===== src/rtl/instruction_transmitter_pkg.sv =====
// Shared byte-bus definitions for the instruction transmit and receive sides:
// state encoding, default ack timeout and byte-lane selection.
package gpu_bus_pkg;

    localparam logic [2:0] ST_IDLE    = 3'd0;
    localparam logic [2:0] ST_WAIT_RX = 3'd1;
    localparam logic [2:0] ST_SETUP   = 3'd2;
    localparam logic [2:0] ST_STROBE  = 3'd3;
    localparam logic [2:0] ST_RELEASE = 3'd4;
    localparam logic [2:0] ST_DONE    = 3'd5;
    localparam logic [2:0] ST_ABORT   = 3'd6;

    localparam int DEFAULT_ACK_TIMEOUT = 255;
    localparam int TIMER_WIDTH         = 16;

    typedef enum logic [2:0] {
        S_IDLE    = ST_IDLE,
        S_WAIT_RX = ST_WAIT_RX,
        S_SETUP   = ST_SETUP,
        S_STROBE  = ST_STROBE,
        S_RELEASE = ST_RELEASE,
        S_DONE    = ST_DONE,
        S_ABORT   = ST_ABORT
    } tx_state_t;

    // Byte index 0 is the first byte on the bus; msb_first picks which end of the word that is.
    function automatic logic [7:0] select_byte(input logic [31:0] word,
                                               input logic [1:0]  idx,
                                               input logic        msb_first);
        logic [1:0] lane;
        lane = msb_first ? (2'd3 - idx) : idx;
        return word[{lane, 3'b000} +: 8];
    endfunction

endpackage


===== src/rtl/instruction_transmitter_if.sv =====
// Instruction handshake plus byte-bus signals between the transmitter (master) and its environment.
interface instruction_transmitter_if;
    logic [31:0] i_instruction;
    logic        i_valid;
    logic        o_ready;
    logic        i_busy;
    logic        o_we;
    logic        o_en;
    logic [7:0]  o_data;
    logic        i_ack;
    logic        o_done;
    logic        o_timeout;

    modport master (
        input  i_instruction, i_valid, i_busy, i_ack,
        output o_ready, o_we, o_en, o_data, o_done, o_timeout
    );

    modport slave (
        output i_instruction, i_valid, i_busy, i_ack,
        input  o_ready, o_we, o_en, o_data, o_done, o_timeout
    );
endinterface


===== src/rtl/instruction_transmitter_ack_watchdog.sv =====
// Cycle counter bounding how long one ack phase may wait for the receiver.
module ack_watchdog
    import gpu_bus_pkg::*;
#(
    parameter int LIMIT = DEFAULT_ACK_TIMEOUT
) (
    input  logic i_clk,
    input  logic reset,
    input  logic clear,
    input  logic run,
    output logic expired
);
    // The phase is over once the cycle being counted now would be the LIMIT-th.
    localparam logic [TIMER_WIDTH-1:0] LAST = 16'(LIMIT - 1);

    logic [TIMER_WIDTH-1:0] count_r;

    // Count waiting cycles; clear wins over run.
    always_ff @(posedge i_clk) begin
        if (!reset) begin
            count_r <= 16'd0;
        end else if (clear) begin
            count_r <= 16'd0;
        end else if (run) begin
            count_r <= count_r + 16'd1;
        end else begin
            count_r <= count_r;
        end
    end

    assign expired = (count_r == LAST);

endmodule


===== src/rtl/instruction_transmitter.sv =====
// Sends a latched 32-bit instruction as four acknowledged byte-bus writes.
// All bus outputs are registered, decoded from the next state so they line up with the state register.
module instruction_transmitter
    import gpu_bus_pkg::*;
#(
    parameter int ACK_TIMEOUT = DEFAULT_ACK_TIMEOUT,
    parameter bit MSB_FIRST   = 1'b1
) (
    input  logic i_clk,
    input  logic reset,
    instruction_transmitter_if.master bus
);
    tx_state_t   state_r, state_s;
    logic [31:0] word_r, word_s;
    logic [1:0]  idx_r, idx_s;
    logic        wd_clear_s, wd_run_s, wd_expired_s;
    logic        ready_s, we_s, en_s, done_s, timeout_s;
    logic [7:0]  data_s;
    logic        ready_r, we_r, en_r, done_r, timeout_r;
    logic [7:0]  data_r;

    ack_watchdog #(.LIMIT(ACK_TIMEOUT)) u_ack_watchdog (
        .i_clk   (i_clk),
        .reset   (reset),
        .clear   (wd_clear_s),
        .run     (wd_run_s),
        .expired (wd_expired_s)
    );

    // Next-state, word latch, byte index and watchdog control.
    always_comb begin
        state_s    = state_r;
        word_s     = word_r;
        idx_s      = idx_r;
        wd_clear_s = 1'b0;
        wd_run_s   = 1'b0;
        case (state_r)
            S_IDLE: begin
                if (bus.i_valid) begin
                    word_s  = bus.i_instruction;
                    idx_s   = 2'd0;
                    state_s = S_WAIT_RX;
                end else begin
                    state_s = S_IDLE;
                end
            end
            S_WAIT_RX: begin
                if (!bus.i_busy) begin
                    state_s = S_SETUP;
                end else begin
                    state_s = S_WAIT_RX;
                end
            end
            S_SETUP: begin
                wd_clear_s = 1'b1;
                state_s    = S_STROBE;
            end
            S_STROBE: begin
                if (bus.i_ack) begin
                    wd_clear_s = 1'b1;
                    state_s    = S_RELEASE;
                end else if (wd_expired_s) begin
                    state_s = S_ABORT;
                end else begin
                    wd_run_s = 1'b1;
                    state_s  = S_STROBE;
                end
            end
            S_RELEASE: begin
                if (!bus.i_ack) begin
                    if (idx_r == 2'd3) begin
                        state_s = S_DONE;
                    end else begin
                        idx_s   = idx_r + 2'd1;
                        state_s = S_SETUP;
                    end
                end else if (wd_expired_s) begin
                    state_s = S_ABORT;
                end else begin
                    wd_run_s = 1'b1;
                    state_s  = S_RELEASE;
                end
            end
            S_DONE, S_ABORT: begin
                word_s  = 32'd0;
                idx_s   = 2'd0;
                state_s = S_IDLE;
            end
            default: begin
                word_s  = 32'd0;
                idx_s   = 2'd0;
                state_s = S_IDLE;
            end
        endcase
    end

    // Output decode for the state about to be entered.
    always_comb begin
        ready_s   = 1'b0;
        we_s      = 1'b0;
        en_s      = 1'b0;
        done_s    = 1'b0;
        timeout_s = 1'b0;
        case (state_s)
            S_IDLE:    ready_s   = 1'b1;
            S_SETUP:   we_s      = 1'b1;
            S_STROBE:  begin we_s = 1'b1; en_s = 1'b1; end
            S_RELEASE: we_s      = 1'b1;
            S_DONE:    done_s    = 1'b1;
            S_ABORT:   timeout_s = 1'b1;
            default:   ready_s   = 1'b0;
        endcase
        data_s = we_s ? select_byte(word_s, idx_s, MSB_FIRST) : 8'h00;
    end

    // Control state registers.
    always_ff @(posedge i_clk) begin
        if (!reset) begin
            state_r <= S_IDLE;
            word_r  <= 32'd0;
            idx_r   <= 2'd0;
        end else begin
            state_r <= state_s;
            word_r  <= word_s;
            idx_r   <= idx_s;
        end
    end

    // Registered bus outputs.
    always_ff @(posedge i_clk) begin
        if (!reset) begin
            ready_r   <= 1'b1;
            we_r      <= 1'b0;
            en_r      <= 1'b0;
            data_r    <= 8'h00;
            done_r    <= 1'b0;
            timeout_r <= 1'b0;
        end else begin
            ready_r   <= ready_s;
            we_r      <= we_s;
            en_r      <= en_s;
            data_r    <= data_s;
            done_r    <= done_s;
            timeout_r <= timeout_s;
        end
    end

    assign bus.o_ready   = ready_r;
    assign bus.o_we      = we_r;
    assign bus.o_en      = en_r;
    assign bus.o_data    = data_r;
    assign bus.o_done    = done_r;
    assign bus.o_timeout = timeout_r;

endmodule

===== src/flat_wrapper.sv =====
// flat-port wrapper written by rule: the top's interface ports become plain ports
module instruction_transmitter_flat import gpu_bus_pkg::*;
#(
    parameter int ACK_TIMEOUT = DEFAULT_ACK_TIMEOUT,
    parameter bit MSB_FIRST   = 1'b1
)
  (i_clk, reset, bus_i_instruction, bus_i_valid, bus_i_busy, bus_i_ack, bus_o_ready, bus_o_we, bus_o_en, bus_o_data, bus_o_done, bus_o_timeout);
  instruction_transmitter_if bus_i ();
  input  logic i_clk;
  input  logic reset;
  input wire logic [$bits(bus_i.i_instruction)-1:0] bus_i_instruction;
  input wire logic [$bits(bus_i.i_valid)-1:0] bus_i_valid;
  input wire logic [$bits(bus_i.i_busy)-1:0] bus_i_busy;
  input wire logic [$bits(bus_i.i_ack)-1:0] bus_i_ack;
  output wire logic [$bits(bus_i.o_ready)-1:0] bus_o_ready;
  output wire logic [$bits(bus_i.o_we)-1:0] bus_o_we;
  output wire logic [$bits(bus_i.o_en)-1:0] bus_o_en;
  output wire logic [$bits(bus_i.o_data)-1:0] bus_o_data;
  output wire logic [$bits(bus_i.o_done)-1:0] bus_o_done;
  output wire logic [$bits(bus_i.o_timeout)-1:0] bus_o_timeout;
  assign bus_i.i_instruction = bus_i_instruction;
  assign bus_i.i_valid = bus_i_valid;
  assign bus_i.i_busy = bus_i_busy;
  assign bus_i.i_ack = bus_i_ack;
  assign bus_o_ready = bus_i.o_ready;
  assign bus_o_we = bus_i.o_we;
  assign bus_o_en = bus_i.o_en;
  assign bus_o_data = bus_i.o_data;
  assign bus_o_done = bus_i.o_done;
  assign bus_o_timeout = bus_i.o_timeout;
  instruction_transmitter #(.ACK_TIMEOUT(ACK_TIMEOUT), .MSB_FIRST(MSB_FIRST)) u_core (.i_clk(i_clk), .reset(reset), .bus(bus_i));
endmodule

===== config.mk =====
export PLATFORM = asap7
export DESIGN_NAME = instruction_transmitter_flat
export DESIGN_NICKNAME = d
export VERILOG_FILES = /design/src/rtl/instruction_transmitter_pkg.sv /design/src/rtl/instruction_transmitter_if.sv /design/src/rtl/instruction_transmitter_ack_watchdog.sv /design/src/rtl/instruction_transmitter.sv /design/src/flat_wrapper.sv
export SDC_FILE = /design/constraint.sdc
export NUM_CORES = 1
export LEC_CHECK = 0
export ABC_AREA = 1
export ABC_CLOCK_PERIOD_IN_PS = 640
export BUFFER_PORTS_ARGS = -buffer_cell BUFx4_ASAP7_75t_R
export CORE_ASPECT_RATIO = 0.9
export CORE_UTILIZATION = 59
export CORNER = WC
export CTS_CLUSTER_DIAMETER = 30
export CTS_CLUSTER_SIZE = 10
export DETAILED_ROUTE_END_ITERATION = 6
export PLACE_DENSITY_LB_ADDON = 0.05
export RECOVER_POWER = 50
export SLEW_MARGIN = 10
export SYNTH_ARGS = -nofsm -noshare
export SYNTH_HDL_FRONTEND = slang
export SYNTH_SLANG_ARGS = --single-unit

===== constraint.sdc =====
# times in ps, capacitances in fF
create_clock -name i_clk -period 640 [get_ports i_clk]
set_clock_uncertainty 5 [all_clocks]
set_input_delay 32 -clock i_clk [delete_from_list [all_inputs] [get_ports i_clk]]
set_output_delay 32 -clock i_clk [all_outputs]
set_load 2 [all_outputs]

### Yosys cells after proc, flatten, opt, wreduce, memory -nomap -nowiden

Cells that the tools add are included.

| word-level totals | value |
|---|---|
| bits in registers | 66 |
| input bits | 37 |
| output and inout bits | 13 |
| word-level logic and storage cells | 58 |

| operators by class | value |
|---|---|
| add/subtract/negate cells | 3 |
| equal/unequal tests | 11 |
| shift-type cells | 1 |
| muxes and demuxes | 25 |
| bitwise operators | 1 |
| reductions and logical operators | 7 |

Operator list:

| cell | number |
|---|---|
| $pmux 32 s2 | 1 |
| $mux 32 | 1 |
| $shiftx 32x6->8 | 1 |
| $add 16x1->16 const B | 1 |
| $eq 16x8->1 const B | 1 |
| $pmux 3 s5 | 1 |
| $eq 3x2->1 const B | 4 |
| $eq 3x3->1 const B | 4 |
| $mux 3 | 4 |
| $mux 1 | 10 |
| $mux 2 | 5 |
| $logic_not 3->1 | 2 |
| $pmux 2 s3 | 1 |
| $reduce_or 3->1 | 2 |
| $pmux 1 s2 | 2 |
| $reduce_or 4->1 | 1 |
| $eq 3x1->1 const B | 1 |
| $add 2x1->2 const B | 1 |
| $eq 2x2->1 const B | 1 |
| $reduce_and 2->1 | 1 |
| $reduce_or 2->1 | 1 |
| $sub 2x2->2 const A | 1 |
| $not 1->1 | 1 |

### Longest topological paths before layout

Gate-level depths: netlist (run 1).

| depth | value |
|---|---|
| depth in word-level cells | 8 |
| depth in mapped cells | 11 |

### Modules after synthesis

From an unflattened synthesis (run 1), not the netlist that was laid out.

| unflattened totals | value |
|---|---|
| cell total of the unflattened synthesis | 440 |
| area total of the unflattened synthesis | 55.462 µm² |

By module, submodules not included:

| module | instances | cells each | area each (µm²) | sequential area each (µm²) |
|---|---|---|---|---|
| instruction_transmitter | 1 | 318 | 40.226 | 14.580 |
| ack_watchdog | 1 | 122 | 15.236 | 4.666 |

### Worst setup path before layout (run 1)

Ideal clock, no wire load.

| timing | value |
|---|---|
| kind | register to register |
| from | reg u_core.state_r[2] |
| to | reg u_core.data_r[0], in the netlist u_core.bus.o_data[0] |
| setup time | 30.0 ps |
| data arrival time | 429.6 ps |
| path slack | 175.5 ps |
| cell stages (with the launch flop) | 12 |
| buffers on the path | 1 |
| period minus slack after synthesis | 464.5 ps |
| path through | DFFHQNx1 > INVx1 > NOR2x1 > OA21x2 > INVx1 > OAI21x1 > INVx4 > BUFx12f > NOR2x1 > NOR2x1 > NOR2x1 > NOR3x1 |

| between the ends | value |
|---|---|
| word-level cells in the longest chain between the ends | 6 |
| elaborated cells between the ends (all ways) | 18 |

RTL lines:

| item | line | RTL |
|---|---|---|
| start: declaration | instruction_transmitter.sv:13 | `tx_state_t state_r, state_s;` |
| start signal: assignment | instruction_transmitter.sv:123 | `state_r <= state_s;` |
| branches (longest 6 deep; another with $sub 2x2->2) | - |  |
| end signal: assignment | instruction_transmitter.sv:142 | `data_r <= data_s;` |
| end: declaration | instruction_transmitter.sv:20 | `logic [7:0] data_r;` |

Parallel ways; which one is timed is not known.
A chain may end at the register's enable or synchronous reset.

### Final worst setup path (run 1)

| timing | value |
|---|---|
| from | reg u_core.state_r[0] |
| to | reg u_core.data_r[5], in the netlist u_core.bus.o_data[5] |

Same word-level chain as after synthesis.

==> results of run 1 <==
-- area by class of cell --
cell class	instances	area, µm²
Clock buffer	16	1.604
Fill cell	577	33.08
Inverter	45	2.027
Multi-Input combinational cell	367	36.39
Sequential cell	66	19.25
Tap cell	70	2.041
Timing Repair Buffer	56	5.628
-- sequential cells by signal, indices dropped and copies added, names as in the netlist --
register and flops:
u_core.word_r 32, u_core.u_ack_watchdog.count_r 16, u_core.bus.o_data 8, u_core.state_r 3, u_core.idx_r 2, u_core.bus.o_done 1
u_core.bus.o_en 1, u_core.bus.o_ready 1, u_core.bus.o_timeout 1, u_core.bus.o_we 1
-- how the worst max path moves through the flow --
stage                                           from                          endpoint  slack (ps)  cells past startpoint
CTS                 u_core.u_ack_watchdog.count_r[6]  u_core.u_ack_watchdog.count_r[7]         117                      9
detailed placement  u_core.u_ack_watchdog.count_r[5]  u_core.u_ack_watchdog.count_r[7]         124                      9
global placement    u_core.u_ack_watchdog.count_r[6]  u_core.u_ack_watchdog.count_r[2]         142                      9
floorplan                          u_core.state_r[2]              u_core.bus.o_data[0]         175                     11
global route                       u_core.state_r[2]              u_core.bus.o_data[4]          73                      9
finish                             u_core.state_r[0]              u_core.bus.o_data[5]          97                      9
-- per-layer routing --
metal  global-route usage  part of all wire  wire (µm)  up-vias
M1                      -                 -          -     1668
M2                 0.2149              0.45        450     2120
M3                 0.1548              0.45        443      152
M4                0.02551             0.074         74       33
M5                0.02675             0.028         28        0
M6                      0                 0          0        0
M7                      0                 0          0        -
-- Yosys cell counts --
cell type	n	area, µm²
AND2x2	48	4.199
AND3x1	5	0.4374
AND4x1	1	0.1021
AO21x1	22	1.925
AOI21x1	16	1.866
BUFx12f	1	0.2624
BUFx2	20	1.458
BUFx3	3	0.2624
BUFx4f	1	0.1166
DFFHQNx1	66	19.25
INVx1	42	1.837
INVx2	2	0.1166
INVx4	1	0.08748
NAND2x1	74	6.474
NAND2x2	1	0.1458
NAND3x1	1	0.1604
NOR2x1	92	8.048
NOR2x2	1	0.1458
NOR3x1	12	1.925
OA21x2	10	1.021
OAI21x1	73	8.515
OR2x2	2	0.1750
OR3x1	1	0.08748
XNOR2x2	1	0.1604
XOR2x2	7	1.123
-- where the power goes --
part           internal (mW)  switching, mW  total (mW)
registers              0.104        0.00425       0.108
clock network         0.0321         0.0327      0.0648
logic                 0.0231         0.0325      0.0562
total                  0.159         0.0695       0.229
-- through the flow --
| stage | hold slack [ps] | utilization | instances | worst slack, ps | area [µm²] |
|---|---|---|---|---|---|
| after CTS | 5.577 | 0.6700 | 619 | 117.2 | 67.01 |
| after global routing | 4.890 | 0.6692 | 620 | 73.34 | 66.94 |
| after global placement | 99.02 | 0.6539 | 603 | 141.5 | 65.41 |
| after detailed placement | 99.60 | 0.6539 | 603 | 123.6 | 65.41 |
| after floorplan | 62.50 | - | 503 | 175.5 | 59.89 |
| final | 10.58 | 0.6692 | 620 | 97.45 | 66.94 |
-- worst reg2reg max path, stage delays in order, from the launching register on --
cell	delay, ps
DFFHQNx1	114
NAND2x1	62
NOR2x1	32
BUFx2	113
NAND2x1	78
OAI21x1	35
OAI21x1	28
NOR2x1	26
NOR2x1	24
NOR3x1	20
-- repair_timing --
item	4_1_cts	5_1_grt
resized for setup	0	0
hold endpoints to repair	0	1
hold buffers	0	1
-- cells by family after synthesis --
logic type | Yosys count
simple gates | 238
flops | 66
xor+xnor | 8
buf+inv | 70
compound gates | 121
==> flow_metrics.py, run 1 <==
metrics = {
    "critical_path": {
        "critPathBufInv": 1,
        "arrival_ps": 623,
        "reg2reg_to": "u_core.bus.o_data[5]",
        "cp_data_required_time_ps": 721,
        "ff2ff_setup_slack_ps": 97,
        "crit_path_top_delay_cell": "DFFHQNx1",
        "critPathTopFamily": "simple AND/OR/NAND/NOR gates",
        "start_kind": "flop",
        "cp_common_cell": "NOR2x1",
        "rr_worst_depth": 9,
        "r2r-start": "u_core.state_r[0]",
        "crit_fanout": 32,
        "cp_cell_sequence": "NAND2x1, NOR2x1, BUFx2, NAND2x1, OAI21x1, OAI21x1, NOR2x1, NOR2x1, NOR3x1",
        "endpoint_kind": "flop",
        "cpPeakStageDelay_ps": 114,
        "criticalPathCategory": "flop to flop",
    },
    "timing": {
        "rsz0062_at_grt": "false",
        "tightest_slew_ps": 286.4,
        "setup_tns_ps": 0,
        "finalSetupViolCount": 0,
        "period_share": 0.8477,
        "period_minus_slack_ps": 542.5,
        "timing.fmax_mhz": 1843,
        "maxSlewHeadroom": 0.1051,
        "hold_viol": 0,
        "slew_viol_final": 0,
    },
    "detailed_routing": {
        "route.detailed.drc": 0,
        "wl_um": 995,
        "routedWlPerCell_um": 1.605,
        "drtPass1Iterations": 3,
        "num_vias": 3973,
        "drt_iter0_drc": 54,
        "via_per_inst": 6.408,
        "drtAntennaViolNets": 0,
    },
    "worst_hold_path": {
        "hp-start": "bus_i_busy",
        "min_to": "u_core.state_r[1]",
        "hold_path.class": "input pin to flop",
        "worstHoldPathCells": 5,
    },
    "synth": {
        "synthesis.yosys.warnings": 1,
        "syn_area_um2": 59.90,
        "synth_compound_area_frac": 0.2225,
        "synth_seq_cells": 66,
        "synth_comb_area_leader": "simple AND/OR/NAND/NOR gates",
        "synthXorXnorAreaFrac": 0.02142,
        "synthAdderAreaFrac": 0,
        "synth-seq-area-share": 0.3213,
        "synth_cells": 503,
        "synth-simple-area-share": 0.3656,
        "syn_avg_cell_area_um2": 0.1191,
        "synth_fp_nets": 540,
        "synth.distinct_cells": 25,
    },
    "global_route": {
        "grt_overflow_total": 0,
        "grt_start_max_net_pins": 40,
        "grt.total_usage": 0.08594,
        "grt_pass1_vias": 3697,
        "grt_pass1_wl_um": 1655,
    },
    "pwr": {
        "power.density_mw_per_mm2": 3423,
        "p_leak_nw": 853.8,
        "vdd.ir_drop.worst_v": 0.002169,
        "total_power_uw": 229.1,
    },
    "floorplan": {
        "start_util": 0.5988,
        "core_um2": 100.0,
        "io_pins": 50,
        "die_y_um": 11.56,
        "rows": 35,
        "die_w_um": 12.62,
        "die_area_um2": 145.9,
    },
    "clocking": {
        "max-clock-path-buffers": 2,
        "cts_tree": "built",
        "post_cts.repair.setup_buffers": 0,
        "ctsHtreeMaxLevel": 3,
        "clk_latency_ps": 94,
        "clkSinkCount": 66,
        "clk_pin_slew_ps": 50,
        "clockRootBuffer": "BUFx2",
        "cts_made_buffers": 9,
    },
    "cells_and_area": {
        "final_common_cell": "NOR2x1",
        "mostFrequentLayoutCells": "93 x NOR2x1, 75 x NAND2x1, 73 x OAI21x1",
        "diodes": 0,
        "num-nets-final": 582,
        "layout-drive-gt1-share": 0.2582,
        "area_growth_syn_to_layout_pct": 11.76,
    },
    "placed_design": {
        "portBuffers": 49,
        "place.gp.congestion": 0.5258,
        "hpwlAfterDp_um": 720.2,
    },
    "job": {
        "cap_violations": 0,
    },
    "run_status": {
        "status": "complete, no violations",
    },
}
Note: power is estimated with default switching activity, not from simulation.
==> inputs of run 2 (changes only) <==
--- a/config.mk
+++ b/config.mk
@@ -6,10 +6,10 @@
 export NUM_CORES = 1
 export LEC_CHECK = 0
 export ABC_AREA = 1
-export ABC_CLOCK_PERIOD_IN_PS = 640
+export ABC_CLOCK_PERIOD_IN_PS = 480
 export BUFFER_PORTS_ARGS = -buffer_cell BUFx4_ASAP7_75t_R
 export CORE_ASPECT_RATIO = 0.9
-export CORE_UTILIZATION = 59
+export CORE_UTILIZATION = 54
 export CORNER = WC
 export CTS_CLUSTER_DIAMETER = 30
 export CTS_CLUSTER_SIZE = 10
==> constraint.sdc (replaced) <==
# times in ps, capacitances in fF
create_clock -name i_clk -period 480 [get_ports i_clk]
set_clock_uncertainty 5 [all_clocks]
set_input_delay 24 -clock i_clk [delete_from_list [all_inputs] [get_ports i_clk]]
set_output_delay 24 -clock i_clk [all_outputs]
set_load 2 [all_outputs]
==> flow_metrics.py, run 2 (synthesis gave the netlist of run 1 again) <==
metrics = {
    "detailed_routing": {
        "drtPass1Iterations": 2,
        "num_vias": 3984,
        "route.detailed.drc": 0,
        "via_per_inst": 6.264,
        "wl_m3_um": 446,
        "wl_m2_um": 469,
        "routedWlPerCell_um": 1.634,
        "drtAntennaViolNets": 0,
        "drt_iter0_drc": 56,
        "wl_m4_um": 87,
        "wl_um": 1039,
    },
    "worst_hold_path": {
        "worstHoldPathCells": 2,
        "hold_path.class": "input pin to flop",
        "min_to": "u_core.bus.o_done",
        "hp-start": "reset",
    },
    "global_route": {
        "grt_pass1_vias": 3829,
        "grt_start_max_net_pins": 40,
        "grt.total_usage": 0.08618,
        "grt_pass1_wl_um": 1756,
        "grt_overflow_total": 0,
    },
    "cells_and_area": {
        "design_area_um2": 69.40,
        "largest_reg_flops": 32,
        "num-nets-final": 596,
        "final_common_cell": "NOR2x1",
        "diodes": 0,
        "post-route-util": 0.6450,
        "largest_register": "u_core.word_r",
        "area_growth_syn_to_layout_pct": 15.87,
        "mostFrequentLayoutCells": "92 x NOR2x1, 74 x NAND2x1, 73 x OAI21x1",
        "layout-drive-gt1-share": 0.2819,
    },
    "clocking": {
        "clk_latency_ps": 92,
        "clk_pin_slew_ps": 34,
        "clockRootBuffer": "BUFx4",
        "cts_hold_buf": 0,
        "clkSinkCount": 66,
        "max-clock-path-buffers": 2,
        "ctsHtreeMaxLevel": 3,
        "cts_resized": 0,
        "cts_made_buffers": 9,
        "cts_tree": "built",
    },
    "critical_path": {
        "cp_data_required_time_ps": 545,
        "ff2ff_setup_slack_ps": 23,
        "criticalPathCategory": "flop to flop",
        "crit_fanout": 22,
        "rr_worst_depth": 10,
        "startpoint": "u_core.u_ack_watchdog.count_r[7]",
        "start_kind": "flop",
        "reg2reg_to": "u_core.u_ack_watchdog.count_r[1]",
        "arrival_ps": 522,
        "r2r-start": "u_core.u_ack_watchdog.count_r[7]",
        "endpoint_kind": "flop",
    },
    "floorplan": {
        "io_pins": 50,
        "die_y_um": 11.99,
        "rows": 36,
        "core_um2": 107.6,
        "die_area_um2": 157.1,
        "start_util": 0.5566,
        "die_w_um": 13.10,
    },
    "job": {
        "cap_violations": 0,
    },
    "placed_design": {
        "hpwlAfterDp_um": 780.5,
        "portBuffers": 49,
        "place.gp.congestion": 0.5379,
        "dp_slack_ps": 16.34,
        "placed_area_um2": 66.70,
    },
    "run_status": {
        "status": "complete, no violations",
    },
    "pwr": {
        "total_power_uw": 351.0,
        "p_leak_nw": 911.1,
        "sequentialPowerShare": 0.412,
        "p_sw_frac": 0.2771,
        "intPower_uw": 252.9,
        "switchingPower_uw": 97.26,
        "combinationalPowerShare": 0.224,
        "vdd.ir_drop.worst_v": 0.002902,
        "power.density_mw_per_mm2": 5058,
        "p_clk_frac": 0.365,
    },
    "timing": {
        "maxSlewHeadroom": 0.4434,
        "timing.fmax_mhz": 2186,
        "hold_viol": 0,
        "postLayoutSetupSlackWorst_ps": 22.55,
        "setup_tns_ps": 0,
        "slew_viol_final": 0,
        "period_share": 0.9530,
        "rsz0062_at_grt": "false",
        "finalSetupViolCount": 0,
        "period_minus_slack_ps": 457.5,
        "tightest_slew_ps": 178.1,
    },
}
-- run 2: area by class of cell --
class,instances,area [µm²]
Inverter,45,2.041
Timing Repair Buffer,70,6.955
Tap cell,72,2.100
Fill cell,592,38.20
Sequential cell,66,19.25
Clock buffer,16,2.552
Multi-Input combinational cell,367,36.51
-- run 2: critical path: stages (launching register included) --
cell	delay [ps]
DFFHQNx1	101
NOR2x1	28
NAND2x1	38
NOR2x1	39
AOI21x1	37
NAND2x1	25
NAND2x1	22
BUFx5	56
NAND2x1	27
AND2x2	36
NOR2x1	15
-- run 2: power by group through the flow --
| stage | Sequential, mW | Combinational, mW | Clock, mW |
|---|---|---|---|
| 4_1_cts | 0.145 | 0.0790 | 0.129 |
| 3_5_place_dp | 0.150 | 0.0788 | 0 |
| 5_1_grt | 0.145 | 0.0829 | 0.134 |
| 6_report | 0.144 | 0.0785 | 0.128 |
| 2_1_floorplan | 0.149 | 0.0617 | 0 |
| 3_3_place_gp | 0.149 | 0.0784 | 0 |
-- run 2: worst max path at each step --
| stage | end | slack, ps | cells past startpoint |
|---|---|---|---|
| global placement | u_core.u_ack_watchdog.count_r[1] | 31 | 10 |
| floorplan | u_core.bus.o_data[0] | 15 | 11 |
| global route | u_core.u_ack_watchdog.count_r[1] | 4 | 10 |
| CTS | u_core.u_ack_watchdog.count_r[1] | 13 | 10 |
| finish | u_core.u_ack_watchdog.count_r[1] | 23 | 10 |
| detailed placement | u_core.u_ack_watchdog.count_r[1] | 16 | 10 |
-- run 2: metal layers --
metal | GRT usage | up-vias | part of all wire
M7 | 0 | - | 0
M6 | 0 | 0 | 0
M5 | 0.03407 | 0 | 0.035
M4 | 0.02636 | 32 | 0.084
M3 | 0.1484 | 168 | 0.43
M2 | 0.2177 | 2088 | 0.45
M1 | - | 1696 | -
-- run 2: per-stage QoR --
| step | std cells | hold slack (ps) |
|---|---|---|
| after detailed placement | 618 | 99.43 |
| after global placement | 618 | 98.93 |
| after floorplan | 503 | 54.50 |
| after CTS | 634 | 4.571 |
| final | 636 | 6.195 |
| after global routing | 636 | 4.496 |
-- run 2: what timing repair did --
action | in CTS | in global routing
setup buffers | 0 | 2
endpoints found under the hold margin | 0 | 0
setup endpoints to repair | 0 | 3
==> inputs of run 3 (changes only) <==
--- a/config.mk
+++ b/config.mk
@@ -6,7 +6,7 @@
 export NUM_CORES = 1
 export LEC_CHECK = 0
 export ABC_AREA = 1
-export ABC_CLOCK_PERIOD_IN_PS = 480
+export ABC_CLOCK_PERIOD_IN_PS = 400
 export BUFFER_PORTS_ARGS = -buffer_cell BUFx4_ASAP7_75t_R
 export CORE_ASPECT_RATIO = 0.9
 export CORE_UTILIZATION = 54
==> constraint.sdc (replaced) <==
# times in ps, capacitances in fF
create_clock -name i_clk -period 400 [get_ports i_clk]
set_clock_uncertainty 5 [all_clocks]
set_input_delay 20 -clock i_clk [delete_from_list [all_inputs] [get_ports i_clk]]
set_output_delay 20 -clock i_clk [all_outputs]
set_load 2 [all_outputs]
==> flow_metrics.py, run 3 (synthesis gave the netlist of run 1 again) <==
metrics = {
    "run_status": {
        "status": "finished with violations",
        "violations": "negative setup slack",
    },
    "detailed_routing": {
        "via_per_inst": 6.114,
        "wl_um": 1114,
        "routedWlPerCell_um": 1.614,
        "drtAntennaViolNets": 0,
        "drt_iter0_drc": 91,
        "drtPass1Iterations": 4,
        "num_vias": 4219,
        "route.detailed.drc": 0,
    },
    "pwr": {
        "vdd.ir_drop.worst_v": 0.002957,
        "p_leak_nw": 1077,
        "power.density_mw_per_mm2": 5419,
        "intPower_uw": 288.0,
        "switchingPower_uw": 118.5,
        "sequentialPowerShare": 0.425,
        "p_clk_frac": 0.318,
        "p_sw_frac": 0.2908,
        "combinationalPowerShare": 0.256,
    },
    "cells_and_area": {
        "mostFrequentLayoutCells": "90 x NOR2x1, 73 x OAI21x1, 66 x DFFHQNx1",
        "layout-drive-gt1-share": 0.3673,
        "n_fill_cell": 601,
        "post-route-util": 0.6992,
        "final_cells": 690,
        "area_growth_syn_to_layout_pct": 25.61,
        "diodes": 0,
        "design_area_um2": 75.23,
        "num-nets-final": 650,
        "final_common_cell": "NOR2x1",
        "largest_reg_flops": 32,
        "largest_register": "u_core.word_r",
    },
    "critical_path": {
        "cp_cell_sequence": "BUFx3, BUFx6f, XOR2x2, BUFx6f, OAI21x1, OAI21x1, NOR2x1, NOR2x1, NOR3x1",
        "endpoint_kind": "flop",
        "cpPeakStageDelay_ps": 97,
        "criticalPathCategory": "flop to flop",
        "crit_fanout": 11,
        "critPathBufInv": 3,
        "arrival_ps": 480,
        "cp_data_required_time_ps": 465,
        "crit_path_top_delay_cell": "DFFHQNx1",
        "start_kind": "flop",
        "critPathTopFamily": "buffers and inverters",
    },
    "clocking": {
        "clkSinkCount": 66,
        "clockRootBuffer": "BUFx4",
        "clk_pin_slew_ps": 33,
        "cts_tree": "built",
        "max-clock-path-buffers": 2,
        "ctsHtreeMaxLevel": 3,
        "cts_made_buffers": 9,
        "clk_latency_ps": 91,
    },
    "placed_design": {
        "hpwlAfterDp_um": 812.7,
        "place.gp.congestion": 0.5508,
        "place_inst": 661,
        "portBuffers": 49,
        "placed_area_um2": 70.95,
        "dp_slack_ps": -10.86,
    },
    "floorplan": {
        "rows": 36,
        "core_um2": 107.6,
        "start_util": 0.5566,
        "die_y_um": 11.99,
        "die_w_um": 13.10,
        "die_area_um2": 157.1,
        "io_pins": 50,
    },
    "global_route": {
        "grt_pass1_wl_um": 1855,
        "grt_overflow_total": 0,
        "grt.total_usage": 0.09171,
        "grt_pass1_vias": 4062,
        "grt_start_max_net_pins": 41,
    },
    "timing": {
        "period_minus_slack_ps": 415.3,
        "period_share": 1.038,
        "tightest_slew_ps": 176.6,
        "finalSetupViolCount": 18,
        "maxSlewHeadroom": 0.4481,
        "postLayoutSetupSlackWorst_ps": -15.26,
        "rsz0062_at_grt": "true",
        "timing.fmax_mhz": 2408,
        "slew_viol_final": 0,
        "hold_viol": 0,
    },
    "worst_hold_path": {
        "hold_path.class": "input pin to flop",
    },
    "job": {
        "cap_violations": 0,
    },
}
## run 3: worst paths after layout
kind | depth (start not counted) | slack, ps | start | end
setup / recovery | 9 | -15 | u_core.state_r[2] | u_core.bus.o_data[6]
hold / removal | 4 | 13 | bus_i_ack | u_core.bus.o_done
setup reg to reg | 9 | -15 | u_core.state_r[2] | u_core.bus.o_data[6]
hold reg to reg | 3 | 102 | u_core.u_ack_watchdog.count_r[9] | u_core.u_ack_watchdog.count_r[9]
## run 3: timing repair
item                       in CTS  in global routing
hold buffers                    2                  0
cloned                          4                  1
pin swaps                       9                 19
setup buffers                   6                  0
hold endpoints to repair        6                  0
setup endpoints to repair      18                 28
gates resized for setup         9                 22
## run 3: area by class of cell
type / instances / area [µm²] / area share
flip-flops and latches: 66 / 19.25 / 0.2558
repair buffers: 123 / 12.25 / 0.1628
clock buffers: 14 / 1.954 / 0.02597
multi-input cells: 367 / 37.38 / 0.4969
repair inverters: 1 / 0.07290 / 0.0009690
clock inverters: 2 / 0.1458 / 0.001938
well taps: 72 / 2.100 / 0.02791
inverters: 45 / 2.085 / 0.02771
## run 3: worst register-to-register path: cells and delay by family, from the launching register on
kind / cells / stage delay (ps)
and+or+nand+nor: 3 / 63
DFF: 1 / 97
buffers and inverters: 3 / 116
xor gates and xnor gates: 1 / 56
AOI/OAI and AO/OA: 2 / 58
## run 3: per-layer routing
layer	part of all wire	routed length, µm	global-route usage	vias up
M7	0	0	0	-
M3	0.46	510	0.1664	162
M1	-	-	-	1804
M4	0.088	98	0.03876	31
M6	0	0	0	0
M2	0.43	478	0.2253	2222
M5	0.024	27	0.02100	0
## run 3: metrics by stage
stage               setup TNS (ps)  hold slack [ps]  power, mW
finish                      -132.4            13.17     0.4077
detailed placement          -92.01            66.45     0.2809
floorplan                   -711.4            50.49     0.2533
CTS                         -102.5            9.358     0.4091
global route                -501.0            7.656     0.4216
global placement            -39.82            65.90     0.2800
## run 3: power groups by stage
stage / registers [mW] / logic, mW / clock network (mW)
2_1_floorplan: 0.179 / 0.0740 / 0
3_5_place_dp: 0.179 / 0.102 / 0
5_1_grt: 0.174 / 0.110 / 0.138
3_3_place_gp: 0.179 / 0.101 / 0
4_1_cts: 0.173 / 0.104 / 0.132
6_report: 0.173 / 0.105 / 0.130
